[config.mk]
export PLATFORM = asap7
export DESIGN_NAME = key_debounce
export DESIGN_NICKNAME = d
export VERILOG_FILES = /design/src/rtl/key_debounce.sv
export SDC_FILE = /design/constraint.sdc
export NUM_CORES = 1
export LEC_CHECK = 0
export ABC_CLOCK_PERIOD_IN_PS = 800
export BUFFER_PORTS_ARGS = -buffer_cell BUFx2_ASAP7_75t_R
export CAP_MARGIN = 30
export CORE_UTILIZATION = 67
export CORNER = TC
export CTS_CLUSTER_SIZE = 25
export DETAILED_ROUTE_END_ITERATION = 10
export PLACE_DENSITY = 0.87
export SLEW_MARGIN = 40
export SYNTH_ARGS = -nofsm -noshare
export SYNTH_HDL_FRONTEND = slang
export SYNTH_SLANG_ARGS = --single-unit
[constraint.sdc]
# times in ps, capacitances in fF
create_clock -name clk -period 800 [get_ports clk]
set_clock_uncertainty 15 [all_clocks]
set_input_delay 40 -clock clk [delete_from_list [all_inputs] [get_ports clk]]
set_output_delay 40 -clock clk [all_outputs]
set_load 2 [all_outputs]
[src/rtl/key_debounce.sv]
// Push-button conditioner: two-flop synchroniser, per-key stability-counter
// debounce FSM, registered debounced level plus single-cycle press/release pulses.
module key_debounce #(
  parameter int unsigned N_KEYS      = 4,
  parameter int unsigned CNT_MAX     = 500000,
  parameter int unsigned CNT_W       = 20,
  parameter int unsigned ACTIVE_HIGH = 1
) (
  input  logic              clk,
  input  logic              rst_n,
  input  logic [N_KEYS-1:0] key_in,
  output logic [N_KEYS-1:0] key_level,
  output logic [N_KEYS-1:0] key_press,
  output logic [N_KEYS-1:0] key_release
);

  localparam logic [CNT_W-1:0] CNT_LAST = CNT_W'(CNT_MAX - 1);
  localparam logic             REL_LVL  = (ACTIVE_HIGH != 0) ? 1'b0 : 1'b1;

  typedef enum logic [1:0] {
    IDLE         = 2'd0,
    PRESS_WAIT   = 2'd1,
    PRESSED      = 2'd2,
    RELEASE_WAIT = 2'd3
  } state_e;

  logic [N_KEYS-1:0] sync1_q, sync2_q;
  logic [N_KEYS-1:0] s_c;

  // Synchronisers reset to the released level so a held key re-qualifies after reset.
  always_ff @(posedge clk or negedge rst_n) begin
    if (!rst_n) begin
      sync1_q <= {N_KEYS{REL_LVL}};
      sync2_q <= {N_KEYS{REL_LVL}};
    end else begin
      sync1_q <= key_in;
      sync2_q <= sync1_q;
    end
  end

  assign s_c = (ACTIVE_HIGH != 0) ? sync2_q : ~sync2_q;

  for (genvar i = 0; i < int'(N_KEYS); i++) begin : g_key
    state_e           state_q, state_d;
    logic [CNT_W-1:0] cnt_q, cnt_d;
    logic             level_q, level_d;
    logic             press_q, press_d;
    logic             release_q, release_d;

    always_ff @(posedge clk or negedge rst_n) begin
      if (!rst_n) begin
        state_q   <= IDLE;
        cnt_q     <= '0;
        level_q   <= 1'b0;
        press_q   <= 1'b0;
        release_q <= 1'b0;
      end else begin
        state_q   <= state_d;
        cnt_q     <= cnt_d;
        level_q   <= level_d;
        press_q   <= press_d;
        release_q <= release_d;
      end
    end

    // Counter tracks how long s has disagreed with the accepted level.
    always_comb begin
      state_d   = state_q;
      cnt_d     = cnt_q;
      level_d   = level_q;
      press_d   = 1'b0;
      release_d = 1'b0;
      case (state_q)
        IDLE: begin
          if (s_c[i]) begin
            state_d = PRESS_WAIT;
            cnt_d   = CNT_W'(1);
          end
        end
        PRESS_WAIT: begin
          if (!s_c[i]) begin
            state_d = IDLE;
            cnt_d   = '0;
          end else if (cnt_q == CNT_LAST) begin
            state_d = PRESSED;
            level_d = 1'b1;
            press_d = 1'b1;
            cnt_d   = '0;
          end else begin
            cnt_d = cnt_q + CNT_W'(1);
          end
        end
        PRESSED: begin
          if (!s_c[i]) begin
            state_d = RELEASE_WAIT;
            cnt_d   = CNT_W'(1);
          end
        end
        RELEASE_WAIT: begin
          if (s_c[i]) begin
            state_d = PRESSED;
            cnt_d   = '0;
          end else if (cnt_q == CNT_LAST) begin
            state_d   = IDLE;
            level_d   = 1'b0;
            release_d = 1'b1;
            cnt_d     = '0;
          end else begin
            cnt_d = cnt_q + CNT_W'(1);
          end
        end
        default: begin
          state_d = IDLE;
          cnt_d   = '0;
          level_d = 1'b0;
        end
      endcase
    end

    assign key_level[i]   = level_q;
    assign key_press[i]   = press_q;
    assign key_release[i] = release_q;
  end

endmodule

# [After elaboration in Yosys (flattened, before gate mapping)]
# Cells that the tools add are included.
[classes] n_addsub=4 eq_ne=48 muxes=92 n_reduce_logical=20
[ops] operator="$mux W20" count=20
[ops] operator="$pmux W20 S4" count=4
[ops] operator="$add A20 B1 Y20 const B" count=4
[ops] operator="$eq A20 B19 Y1 const B" count=4
[ops] operator="$mux W2" count=24
[ops] operator="$ne A2 B2 Y1 const B" count=24
[ops] operator="$mux W1" count=36
[ops] operator="$pmux W2 S4" count=4
[ops] operator="$ne A3 B3 Y1 const B" count=8
[ops] operator="$reduce_and A5 Y1" count=4
[ops] operator="$eq A2 B2 Y1 const B" count=8
[ops] operator="$reduce_and A4 Y1" count=4
[ops] operator="$eq A2 B1 Y1 const B" count=4
[ops] operator="$logic_not A2 Y1" count=4
[ops] operator="$pmux W1 S2" count=4
[ops] operator="$reduce_and A2 Y1" count=4
[ops] operator="$reduce_bool A2 Y1" count=4
[word_totals] reg_bits=108 in_bits=6 out_inout_bits=12 elab_cells=186

# [Logic depth before layout (Yosys ltp)]
# Gate-level depths: netlist of the first run.
[logic_depth] ltp_word=4 ltp_mapped=8 ltp_nobuf=5

# [Worst setup path before layout of the first run]
# Ideal clock, no wire load.
[synth_timing] path_kind="reg-to-reg" startpoint="register g_key[3].cnt_q[1]" endpoint="register g_key[3].cnt_q[13]" setup_time_ps=8.4 t_arrival_ps=304.6 required_ps=776.6 setup_slack_ps=472.1 stages_incl_launch_ff=8 n_path_buf=2 period_less_slack_ps=327.9 cell_sequence="DFFASRHQNx1 -> OR4x1 -> BUFx3 -> OR2x2 -> OR5x1 -> BUFx6f -> AO32x1 -> AO21x2"
[synth_via] elab_chain_len=4 elab_cells_between_ends=6 classes_between="add/sub: 1; eq/ne: 1; mux: 4"
[synth_rtl] item="start: declaration" line_no="45" text="logic [CNT_W-1:0] cnt_q, cnt_d;"
[synth_rtl] item="start signal: assignment" line_no="59" text="cnt_q <= cnt_d;"
[synth_rtl] item="$add A20 B1 Y20 / $eq A20 B19 Y1 (equally long branches)"
[synth_rtl] item="$mux W20 *" line_no="84, 103"
[synth_rtl] item="$mux W20 (on tied branches)" line_no="100, 81"
[synth_rtl] item="$pmux W20 S4 *" line_no="73" text="case (state_q)"
# Every way passes the cells marked *; elsewhere a longest branch is shown, timed or not.
# A chain may end at the register's enable or synchronous reset.

# [Final worst setup path of the first run]
[layout_timing] startpoint="register g_key[1].cnt_q[3]" endpoint="register g_key[1].level_q"
[layout_via] elab_chain_len=3 elab_cells_between_ends=4 classes_between="eq/ne: 3; reduce/logical: 1"
[layout_rtl] item="start: declaration" line_no="45"
[layout_rtl] item="start signal: assignment" line_no="59"
[layout_rtl] item="$eq A20 B19 Y1 *" line_no="84, 103"
[layout_rtl] item="$ne A2 B2 Y1 (no line)"
[layout_rtl] item="$reduce_and A5 Y1 (no line) *"
[layout_rtl] item="end signal: assignment" line_no="60" text="level_q <= level_d;"
[layout_rtl] item="end: declaration" line_no="46" text="logic level_q, level_d;"
# Marks and branches as above.

==> results of run 1 <==
## final cells by class
type                    count  area, sq um  area share [%]
clock buffers              11         1.20            1.24
clock inverters             5        0.423           0.439
inverters                  80         3.50            3.64
multi-input cells         386         39.4            40.9
flip-flops and latches    108         40.9            42.6
well taps                  82         2.39            2.49
tie cells                 108         4.72            4.91
repair buffers             40         3.66            3.80
## Yosys cell counts
master         n  area share [%]
AND5x1        10             1.3
BUFx6f         1            0.17
OA22x2         7             1.2
XNOR2x2        9             1.7
AO211x2        2            0.54
INVx1         80             4.0
OR3x1         39             3.9
AO22x1         5            0.76
AO32x1         9             1.2
OR4x1         26             3.1
AO221x1        3            0.50
BUFx3          2            0.20
BUFx2         34             2.9
TIEHIx1        1           0.050
AO21x1        31             3.1
OA211x2        4            0.54
AND2x2        21             2.1
AND3x1        65             6.6
AOI21x1        5            0.67
AND4x1        22             2.6
OR2x2         13             1.3
OA21x2        16             1.9
NAND2x1       30             3.0
DFFASRHQNx1  108              47
AO21x2         1            0.12
NOR2x1        28             2.8
XOR2x2         5            0.93
OR5x1          9             1.2
AOI211x1       1            0.20
AO31x2         3            0.81
NOR3x1         5            0.93
OAI21x1       15             2.0
NAND3x1        2            0.37
## metal layers
layer	share of wire (%)	vias to the layer above	routed length (um)
M7	0	-	0
M6	0	0	0
M5	1.7	0	25
M4	9.0	24	134
M3	55	412	818
M2	34	3402	507
M1	-	2267	-
## layout by cell type, fill, tap and decap left out, types with 3 or more instances in the layout
cell / count
OR5x1: 9
AO221x1: 3
INVx1: 80
AND4x1: 22
INVx3: 3
NOR3x1: 5
AO32x1: 9
AND5x1: 10
AND2x2: 21
OAI21x1: 15
AOI21x1: 5
AO31x2: 3
OR2x2: 13
BUFx2: 33
AO21x1: 31
TIEHIx1: 108
OR4x1: 26
AO22x1: 5
OA211x2: 4
XNOR2x2: 9
BUFx4: 10
NAND2x1: 30
OA21x2: 16
AND3x1: 65
DFFASRHQNx1: 108
NOR2x1: 28
OA22x2: 7
XOR2x2: 5
OR3x1: 39
## state kept, by name, summed over array words and instances, names as in the netlist
| register | cells |
|---|---|
| g_key.press_q | 4 |
| g_key.level_q | 4 |
| g_key.release_q | 4 |
| g_key.cnt_q | 80 |
| g_key.state_q | 8 |
| sync1_q | 4 |
| s_c | 4 |
## worst reg2reg max path: cells and delay by family (launching register included)
family,cells,stage delay [ps]
AND/OR/NAND/NOR,3,194
buffers and inverters,1,44
flip-flops,1,78
AO/OA/AOI/OAI,1,37
## logic make-up (layout without fill, tap and decap cells)
family / after synthesis / after routing / share of synthesized area, %
AND/OR/NAND/NOR: 270 / 270 / 29.3
buffers and inverters: 117 / 136 / 7.27
XOR/XNOR: 14 / 14 / 2.59
AO/OA/AOI/OAI: 102 / 102 / 13.6
flip-flops: 108 / 108 / 47.2
other: 1 / 108 / 0.0505
## timing repair
action,in CTS,in global routing
hold endpoints to repair,31,20
hold buffers,14,2
resized for setup,0,0
## power breakdown
group | total, mW | internal (mW) | switching, mW
clock network | 0.0829 | 0.0299 | 0.0530
logic | 0.0356 | 0.0140 | 0.0216
registers | 0.107 | 0.0997 | 0.00746
## worst max-delay path by stage
stage                      startpoint  cells after the start                  to
floorplan           g_key[3].cnt_q[1]                      7  g_key[3].cnt_q[13]
global placement    g_key[1].cnt_q[3]                      4   g_key[1].cnt_q[1]
detailed placement  g_key[3].cnt_q[1]                      5  g_key[3].cnt_q[13]
CTS                 g_key[1].cnt_q[3]                      5    g_key[1].level_q
global route        g_key[1].cnt_q[3]                      5    g_key[1].level_q
finish              g_key[1].cnt_q[3]                      5    g_key[1].level_q
==> impl_metrics.ini, run 1 <==
[timing]
max_freq_mhz = 2690
tightest_slew_ps = 166
rsz0062_at_grt = false
post-route-min-period_ps = 372
finalSetupViolCount = 0
slew_viol_final = 0
hold_ws_ps = 5.65
finalWorstSetupSlack_ps = 428
slew_headroom_pct = 48.2
fin_setup_tns_ps = 0
finalHoldViolations = 0
finalCritPeriodShare_pct = 46.4

[setup_path]
crit_type = register to register
crit_buf_inv = 1
crit_path_max_fanout = 11
ff2ff_path_depth = 5
cp_slowest_stage_delay_ps = 78
worstReg2RegEnd = g_key[1].level_q
required_ps = 849
cp.arrival_ps = 420
critPathTopFamily = simple AND/OR/NAND/NOR gates
path_cells = OR5x1 > OR4x1 > BUFx3 > OR4x1 > OA211x2
worst_path_most_repeated_cell = OR4x1
endpoint_kind = register
startpoint_type = register
cp_slowest_cell = DFFASRHQNx1
r2r_slack_ps = 428
timing.rr.start = g_key[1].cnt_q[3]

[power_and_ir_drop]
power_mw = 0.226
p_leak_nw = 64.4
max-vdd-ir-drop_uv = 1170
power.density_nw_per_um2 = 2350

[clock_network]
cts_tree = built
clk_latency_ps = 68
clockBufferDepth = 2
cts.sinks = 108
postCtsSetupRepairBufs = 0
clk_root_buffer_cell = BUFx4
htreeDepth = 3
clkTransAtPathRegs_ps = 30
cts-buffers-inserted = 9

[grt]
use_m3_pct = 22.5
m2_usage_pct = 23.7
grt_use_total_pct = 10.4
m4_usage_pct = 2.47
grt_pass1_wl_um = 2490
grt_overflow = 0
grt_pass1_vias = 5467
grt_busiest_layer = M2
grt_max_degree = 82

[route]
vias_per_cell = 7.45
route.detailed.drc = 0
totalWireLength_um = 1490
route.detailed.wl_per_inst_um = 1.81
drt_iter0_drc = 231
first_pass_iters = 4
ant_nets = 0
vias = 6105

[floorplan]
num_rows = 41
die_h_um = 13.4
die_x_um = 13.4
coreArea_sq_um = 126
dieArea_sq_um = 179
start_util_pct = 69.0
ios = 18

[placed_design]
dp_slack_ps = 437
place_area_sq_um = 92.5
gp_congestion = 0.525
hpwl_um = 1020
port_buffers = 17
dpl.cell_count = 784

[status]
status = complete, no violations

[synthesis]
syn_area_sq_um = 86.7
synth_cell_types = 33
synthCells = 612
synth-seq-cells = 108
synth_area_per_cell_sq_um = 0.142
ys_seq_area_share_pct = 47.2
yosysWarnings = 1

[hold_path]
hp-class = input pin to register
holdPathEnd = sync1_q[0]
whs_path_depth = 4
min_from = key_in[0]

[cells_and_area]
drive_gt1_share_pct = 18.6
nets = 739
instances_no_fill = 820
area_growth_pct = 11.0
antenna_cells = 0
utilization_pct = 76.6
fillers = 601
design_area_sq_um = 96.2

[flow_run]
max_cap_viol_count = 0
No activity file was read; power rests on OpenSTA's default activity.
==> run 2: changes to the inputs <==
--- a/config.mk
+++ b/config.mk
@@ -5,14 +5,14 @@
 export SDC_FILE = /design/constraint.sdc
 export NUM_CORES = 1
 export LEC_CHECK = 0
-export ABC_CLOCK_PERIOD_IN_PS = 800
+export ABC_CLOCK_PERIOD_IN_PS = 310
 export BUFFER_PORTS_ARGS = -buffer_cell BUFx2_ASAP7_75t_R
 export CAP_MARGIN = 30
-export CORE_UTILIZATION = 67
+export CORE_UTILIZATION = 56
 export CORNER = TC
 export CTS_CLUSTER_SIZE = 25
 export DETAILED_ROUTE_END_ITERATION = 10
-export PLACE_DENSITY = 0.87
+export PLACE_DENSITY = 0.78
 export SLEW_MARGIN = 40
 export SYNTH_ARGS = -nofsm -noshare
 export SYNTH_HDL_FRONTEND = slang
==> constraint.sdc (replaced) <==
# times in ps, capacitances in fF
create_clock -name clk -period 310 [get_ports clk]
set_clock_uncertainty 15 [all_clocks]
set_input_delay 15.5 -clock clk [delete_from_list [all_inputs] [get_ports clk]]
set_output_delay 15.5 -clock clk [all_outputs]
set_load 2 [all_outputs]
==> run 2 against run 1 <==
Compared with the run above:
- clock power increased to 3.0 times the previous value
- fmax rose by 21%
- critical path depth increased by 1
- sequential share of layout area shrank 2.8 points
- sequential power rose to 2.5 times the previous value
- global-route usage is 1.2 points lower
- via count is 3.6% higher
- first-iteration DRC count decreased by 7.4%
- sequential cell count stayed put
- combinational power grew to 3.2 times the previous value
- setup slack lost 420 ps
- cell count increased by 9.9%
- critical endpoint is now g_key[1].cnt_q[17]
==> impl_metrics.ini, run 2 (synthesis gave the netlist of run 1 again) <==
[status]
status = complete, no violations

[grt]
grt_max_degree = 80
grt_use_total_pct = 9.21
grt_pass1_vias = 5819
grt_pass1_wl_um = 2590
grt_overflow = 0

[setup_path]
required_ps = 358
path_cells = NAND2x1 > OR5x1 > OR4x1 > BUFx6f > AO32x1 > AO32x1
crit_path_max_fanout = 24
cp_slowest_stage_delay_ps = 77
crit_buf_inv = 1
critPathTopFamily = simple AND/OR/NAND/NOR gates
r2r_slack_ps = 4
cp_slowest_cell = DFFASRHQNx1
cp.arrival_ps = 354
worst_path_most_repeated_cell = AO32x1
crit_type = register to register
startpoint_type = register
endpoint_kind = register

[cells_and_area]
top_register = g_key.cnt_q
layout_common_cells = DFFASRHQNx1, TIEHIx1, INVx1, BUFx3, AND3x1
fillers = 757
largest_reg_flops = 80
nets = 812
design_area_sq_um = 103
area_growth_pct = 18.8
drive_gt1_share_pct = 26.1
antenna_cells = 0
top_regs = g_key.cnt_q: 80 flops, g_key.state_q: 8 flops

[route]
vias_per_cell = 7.02
top_layer = M5
totalWireLength_um = 1550
route.detailed.wl_per_inst_um = 1.72
ant_nets = 0
wl_m2_um = 540
drt_iter0_drc = 214
first_pass_iters = 4
route.detailed.drc = 0
m4WireLength_um = 140
wl_m3_um = 845
vias = 6327

[power_and_ir_drop]
power.density_nw_per_um2 = 6110
power_mw = 0.629
p_leak_nw = 77.4
max-vdd-ir-drop_uv = 2670

[timing]
fin_setup_tns_ps = 0
hold_ws_ps = 6.09
post-route-min-period_ps = 306
finalCritPeriodShare_pct = 98.7
max_freq_mhz = 3270
finalWorstSetupSlack_ps = 4.08
slew_headroom_pct = 57.4
rsz0062_at_grt = true
finalSetupViolCount = 0
finalHoldViolations = 0
tightest_slew_ps = 136
slew_viol_final = 0

[clock_network]
clk_latency_ps = 68
cts.sinks = 108
clkTransAtPathRegs_ps = 32
cts_tree = built
clockBufferDepth = 2
clk_root_buffer_cell = BUFx4
cts-buffers-inserted = 9
htreeDepth = 3

[placed_design]
place_area_sq_um = 97.7
gp_congestion = 0.559
hpwl_um = 1100
dp_slack_ps = -5.57
port_buffers = 17

[floorplan]
coreArea_sq_um = 150
start_util_pct = 57.7
ios = 18
die_x_um = 14.4
die_h_um = 14.4
num_rows = 45
dieArea_sq_um = 209

[hold_path]
hp-class = input pin to asynchronous set/reset pin

[flow_run]
max_cap_viol_count = 0
[run 2: through the flow]
stage / utilization (%) / instances
after global routing: 68.5 / 901
after floorplan: - / 719
after CTS: 67.9 / 891
after detailed placement: 65.0 / 846
final: 68.5 / 901
after global placement: 65.0 / 846
[run 2: worst paths after layout]
path / from / endpoint / cells past startpoint
min: rst_n / g_key[0].cnt_q[9] / 6
min in group clk: key_in[3] / sync1_q[3] / 6
max reg2reg: g_key[1].cnt_q[7] / g_key[1].cnt_q[17] / 6
max in group asynchronous: rst_n / g_key[3].cnt_q[16] / 6
min reg2reg: sync1_q[2] / s_c[2] / 1
max: g_key[1].cnt_q[7] / g_key[1].cnt_q[17] / 6
[run 2: routing by layer]
layer	vias to the layer above	global-route usage, %
M1	2413	-
M2	3477	21.0
M3	410	20.0
M4	27	1.62
M5	0	2.12
M6	0	0
M7	-	0
[run 2: layout make-up]
type                            instances  area (sq um)  share of cell area (%)
Sequential cell                       108          40.9                    39.8
Multi-Input combinational cell        386          39.4                    38.3
Timing Repair Buffer                  113          9.58                    9.30
Tie cell                              108          4.72                    4.59
Inverter                               80          3.51                    3.41
Tap cell                               90          2.62                    2.55
Clock buffer                           13          1.71                    1.66
Clock inverter                          3         0.481                   0.467
[run 2: what timing repair did]
action / 4_1_cts / 5_1_grt
setup endpoints to repair: 10 / 11
setup buffers: 4 / 10
gates cloned: 0 / 0
pin swaps: 6 / 6
hold endpoints to repair: 43 / 0
hold buffers: 25 / 0
gates resized for setup: 0 / 2
[run 2: tightest hold or removal path, stage by stage]
cell and delay, ps:
BUFx2 13, BUFx2 15, BUFx2 16, BUFx3 15, BUFx2 18, BUFx10 32
[run 2: report_power, final]
group,internal (mW),total [mW],switching (mW),leakage [nW]
clock network,0.109,0.246,0.137,2.56
registers,0.257,0.270,0.0128,15.8
logic,0.0473,0.113,0.0656,59.0
==> run 3: changes to the inputs <==
--- a/config.mk
+++ b/config.mk
@@ -17,3 +17,4 @@
 export SYNTH_ARGS = -nofsm -noshare
 export SYNTH_HDL_FRONTEND = slang
 export SYNTH_SLANG_ARGS = --single-unit
+export TNS_END_PERCENT = 1
==> constraint.sdc (replaced) <==
# times in ps, capacitances in fF
create_clock -name clk -period 310 [get_ports clk]
set_clock_uncertainty 15 [all_clocks]
set_input_delay 15.5 -clock clk [delete_from_list [all_inputs] [get_ports clk]]
set_output_delay 15.5 -clock clk [all_outputs]
set_load 0.5 [all_outputs]
==> run 3 against run 2 <==
Compared with the run above:
- count of clock-buffer cells in the layout shrank 1
- clock power shrank 4%
- first-iteration DRC count shrank 50%
- utilization grew 0.16 points
- worst hold slack gained 2.2 ps
- non-clock buffer count grew 5
- cell count grew 0.67%
- die area is the same
- register-to-register slack is essentially flat
- setup slack gained 0.65 ps
- sequential power shrank 1%
- global-route usage grew 0.13 points
- critical path type unchanged
==> impl_metrics.ini, run 3 (synthesis gave the netlist of run 1 again) <==
[cells_and_area]
nets = 818
area_growth_pct = 19.1
layout_common_cells = DFFASRHQNx1, TIEHIx1, INVx1, BUFx3, AND3x1
top_regs = g_key.cnt_q: 80 flops, g_key.state_q: 8 flops
design_area_sq_um = 103
drive_gt1_share_pct = 26.6
largest_reg_flops = 80
antenna_cells = 0
top_register = g_key.cnt_q

[route]
totalWireLength_um = 1600
vias = 6405
route.detailed.wl_per_inst_um = 1.76
vias_per_cell = 7.06
drt_iter0_drc = 108
ant_nets = 0
route.detailed.drc = 0
first_pass_iters = 4

[setup_path]
crit_type = register to register
cp.arrival_ps = 342
endpoint_kind = register
crit_path_max_fanout = 8
required_ps = 347
startpoint_type = register

[timing]
finalHoldViolations = 0
finalCritPeriodShare_pct = 98.5
hold_ws_ps = 8.25
tightest_slew_ps = 142
rsz0062_at_grt = true
slew_headroom_pct = 55.5
finalSetupViolCount = 0
post-route-min-period_ps = 305
max_freq_mhz = 3280
slew_viol_final = 0

[floorplan]
dieArea_sq_um = 209
num_rows = 45
ios = 18
die_x_um = 14.4
die_h_um = 14.4
coreArea_sq_um = 150
start_util_pct = 57.7

[clock_network]
cts_tree = built
cts.sinks = 108
cts-buffers-inserted = 9
clk_root_buffer_cell = BUFx4
htreeDepth = 3
clkTransAtPathRegs_ps = 32
clockBufferDepth = 2
clk_latency_ps = 69

[grt]
grt_overflow = 0
grt_max_degree = 45
grt_pass1_vias = 5846
grt_pass1_wl_um = 2630
grt_use_total_pct = 9.34

[power_and_ir_drop]
max-vdd-ir-drop_uv = 3020
power.density_nw_per_um2 = 6040
p_leak_nw = 77.5

[flow_run]
max_cap_viol_count = 0

[placed_design]
hpwl_um = 1120
gp_congestion = 0.587
place_area_sq_um = 98.8
port_buffers = 17

[status]
status = complete, no violations

[hold_path]
hp-class = input pin to asynchronous set/reset pin
run 3: worst max-delay path, stage by stage (launching register included):
cell,delay [ps]
DFFASRHQNx1,77
OR4x1,45
OR5x2,70
NOR2x1,20
AND5x1,43
OR3x1,18
run 3: what timing repair did:
item                       4_1_cts  5_1_grt
setup endpoints to repair        3        7
resized for setup                2        0
pin swaps                        0       10
setup buffers                    0        6
gates cloned                     0        1
hold buffers                    25        0
hold endpoints to repair        48        0
run 3: final timing paths:
kind / start / endpoint / slack [ps] / depth (start not counted)
worst min-delay path: rst_n / g_key[0].cnt_q[11] / 8 / 5
worst min register to register: sync1_q[2] / s_c[2] / 27 / 1
min in group clk: key_in[0] / sync1_q[0] / 13 / 6
worst max register to register: g_key[3].cnt_q[9] / g_key[3].cnt_q[18] / 5 / 5
max in group asynchronous: rst_n / g_key[3].cnt_q[3] / 228 / 5
worst max-delay path: g_key[3].cnt_q[9] / g_key[3].cnt_q[18] / 5 / 5
run 3: final cells by class:
class,count,area [sq um]
clock buffer,12,1.50
clock inverter,4,0.350
fill,780,47.0
inverter,80,3.50
multi-input combinational,387,39.5
sequential,108,40.9
tap,90,2.62
tie,108,4.72
timing repair buffer,118,10.0
run 3: through the flow:
step | utilization (%) | worst slack [ps] | TNS (ps) | cells | power [mW]
after floorplan | - | -8.88 | -26.0 | 719 | 0.356
after global placement | 65.8 | 0.809 | 0 | 859 | 0.385
after detailed placement | 65.8 | -2.76 | -2.76 | 859 | 0.387
after CTS | 68.2 | 0.217 | 0 | 900 | 0.623
after global routing | 68.7 | -0.298 | -0.383 | 907 | 0.645
final | 68.7 | 4.73 | 0 | 907 | 0.624
run 3: routing by layer:
layer	wire length [um]	global-route usage, %	up-vias
M7	0	0	-
M6	0	0	0
M5	24	2.28	0
M4	147	1.66	26
M3	855	20.2	393
M2	573	21.2	3557
M1	-	-	2429
run 3: report_power, final:
| part | internal (mW) | leakage (nW) | switching, mW |
|---|---|---|---|
| sequential | 0.257 | 15.8 | 0.00916 |
| clock | 0.0970 | 2.34 | 0.140 |
| combinational | 0.0507 | 59.3 | 0.0702 |
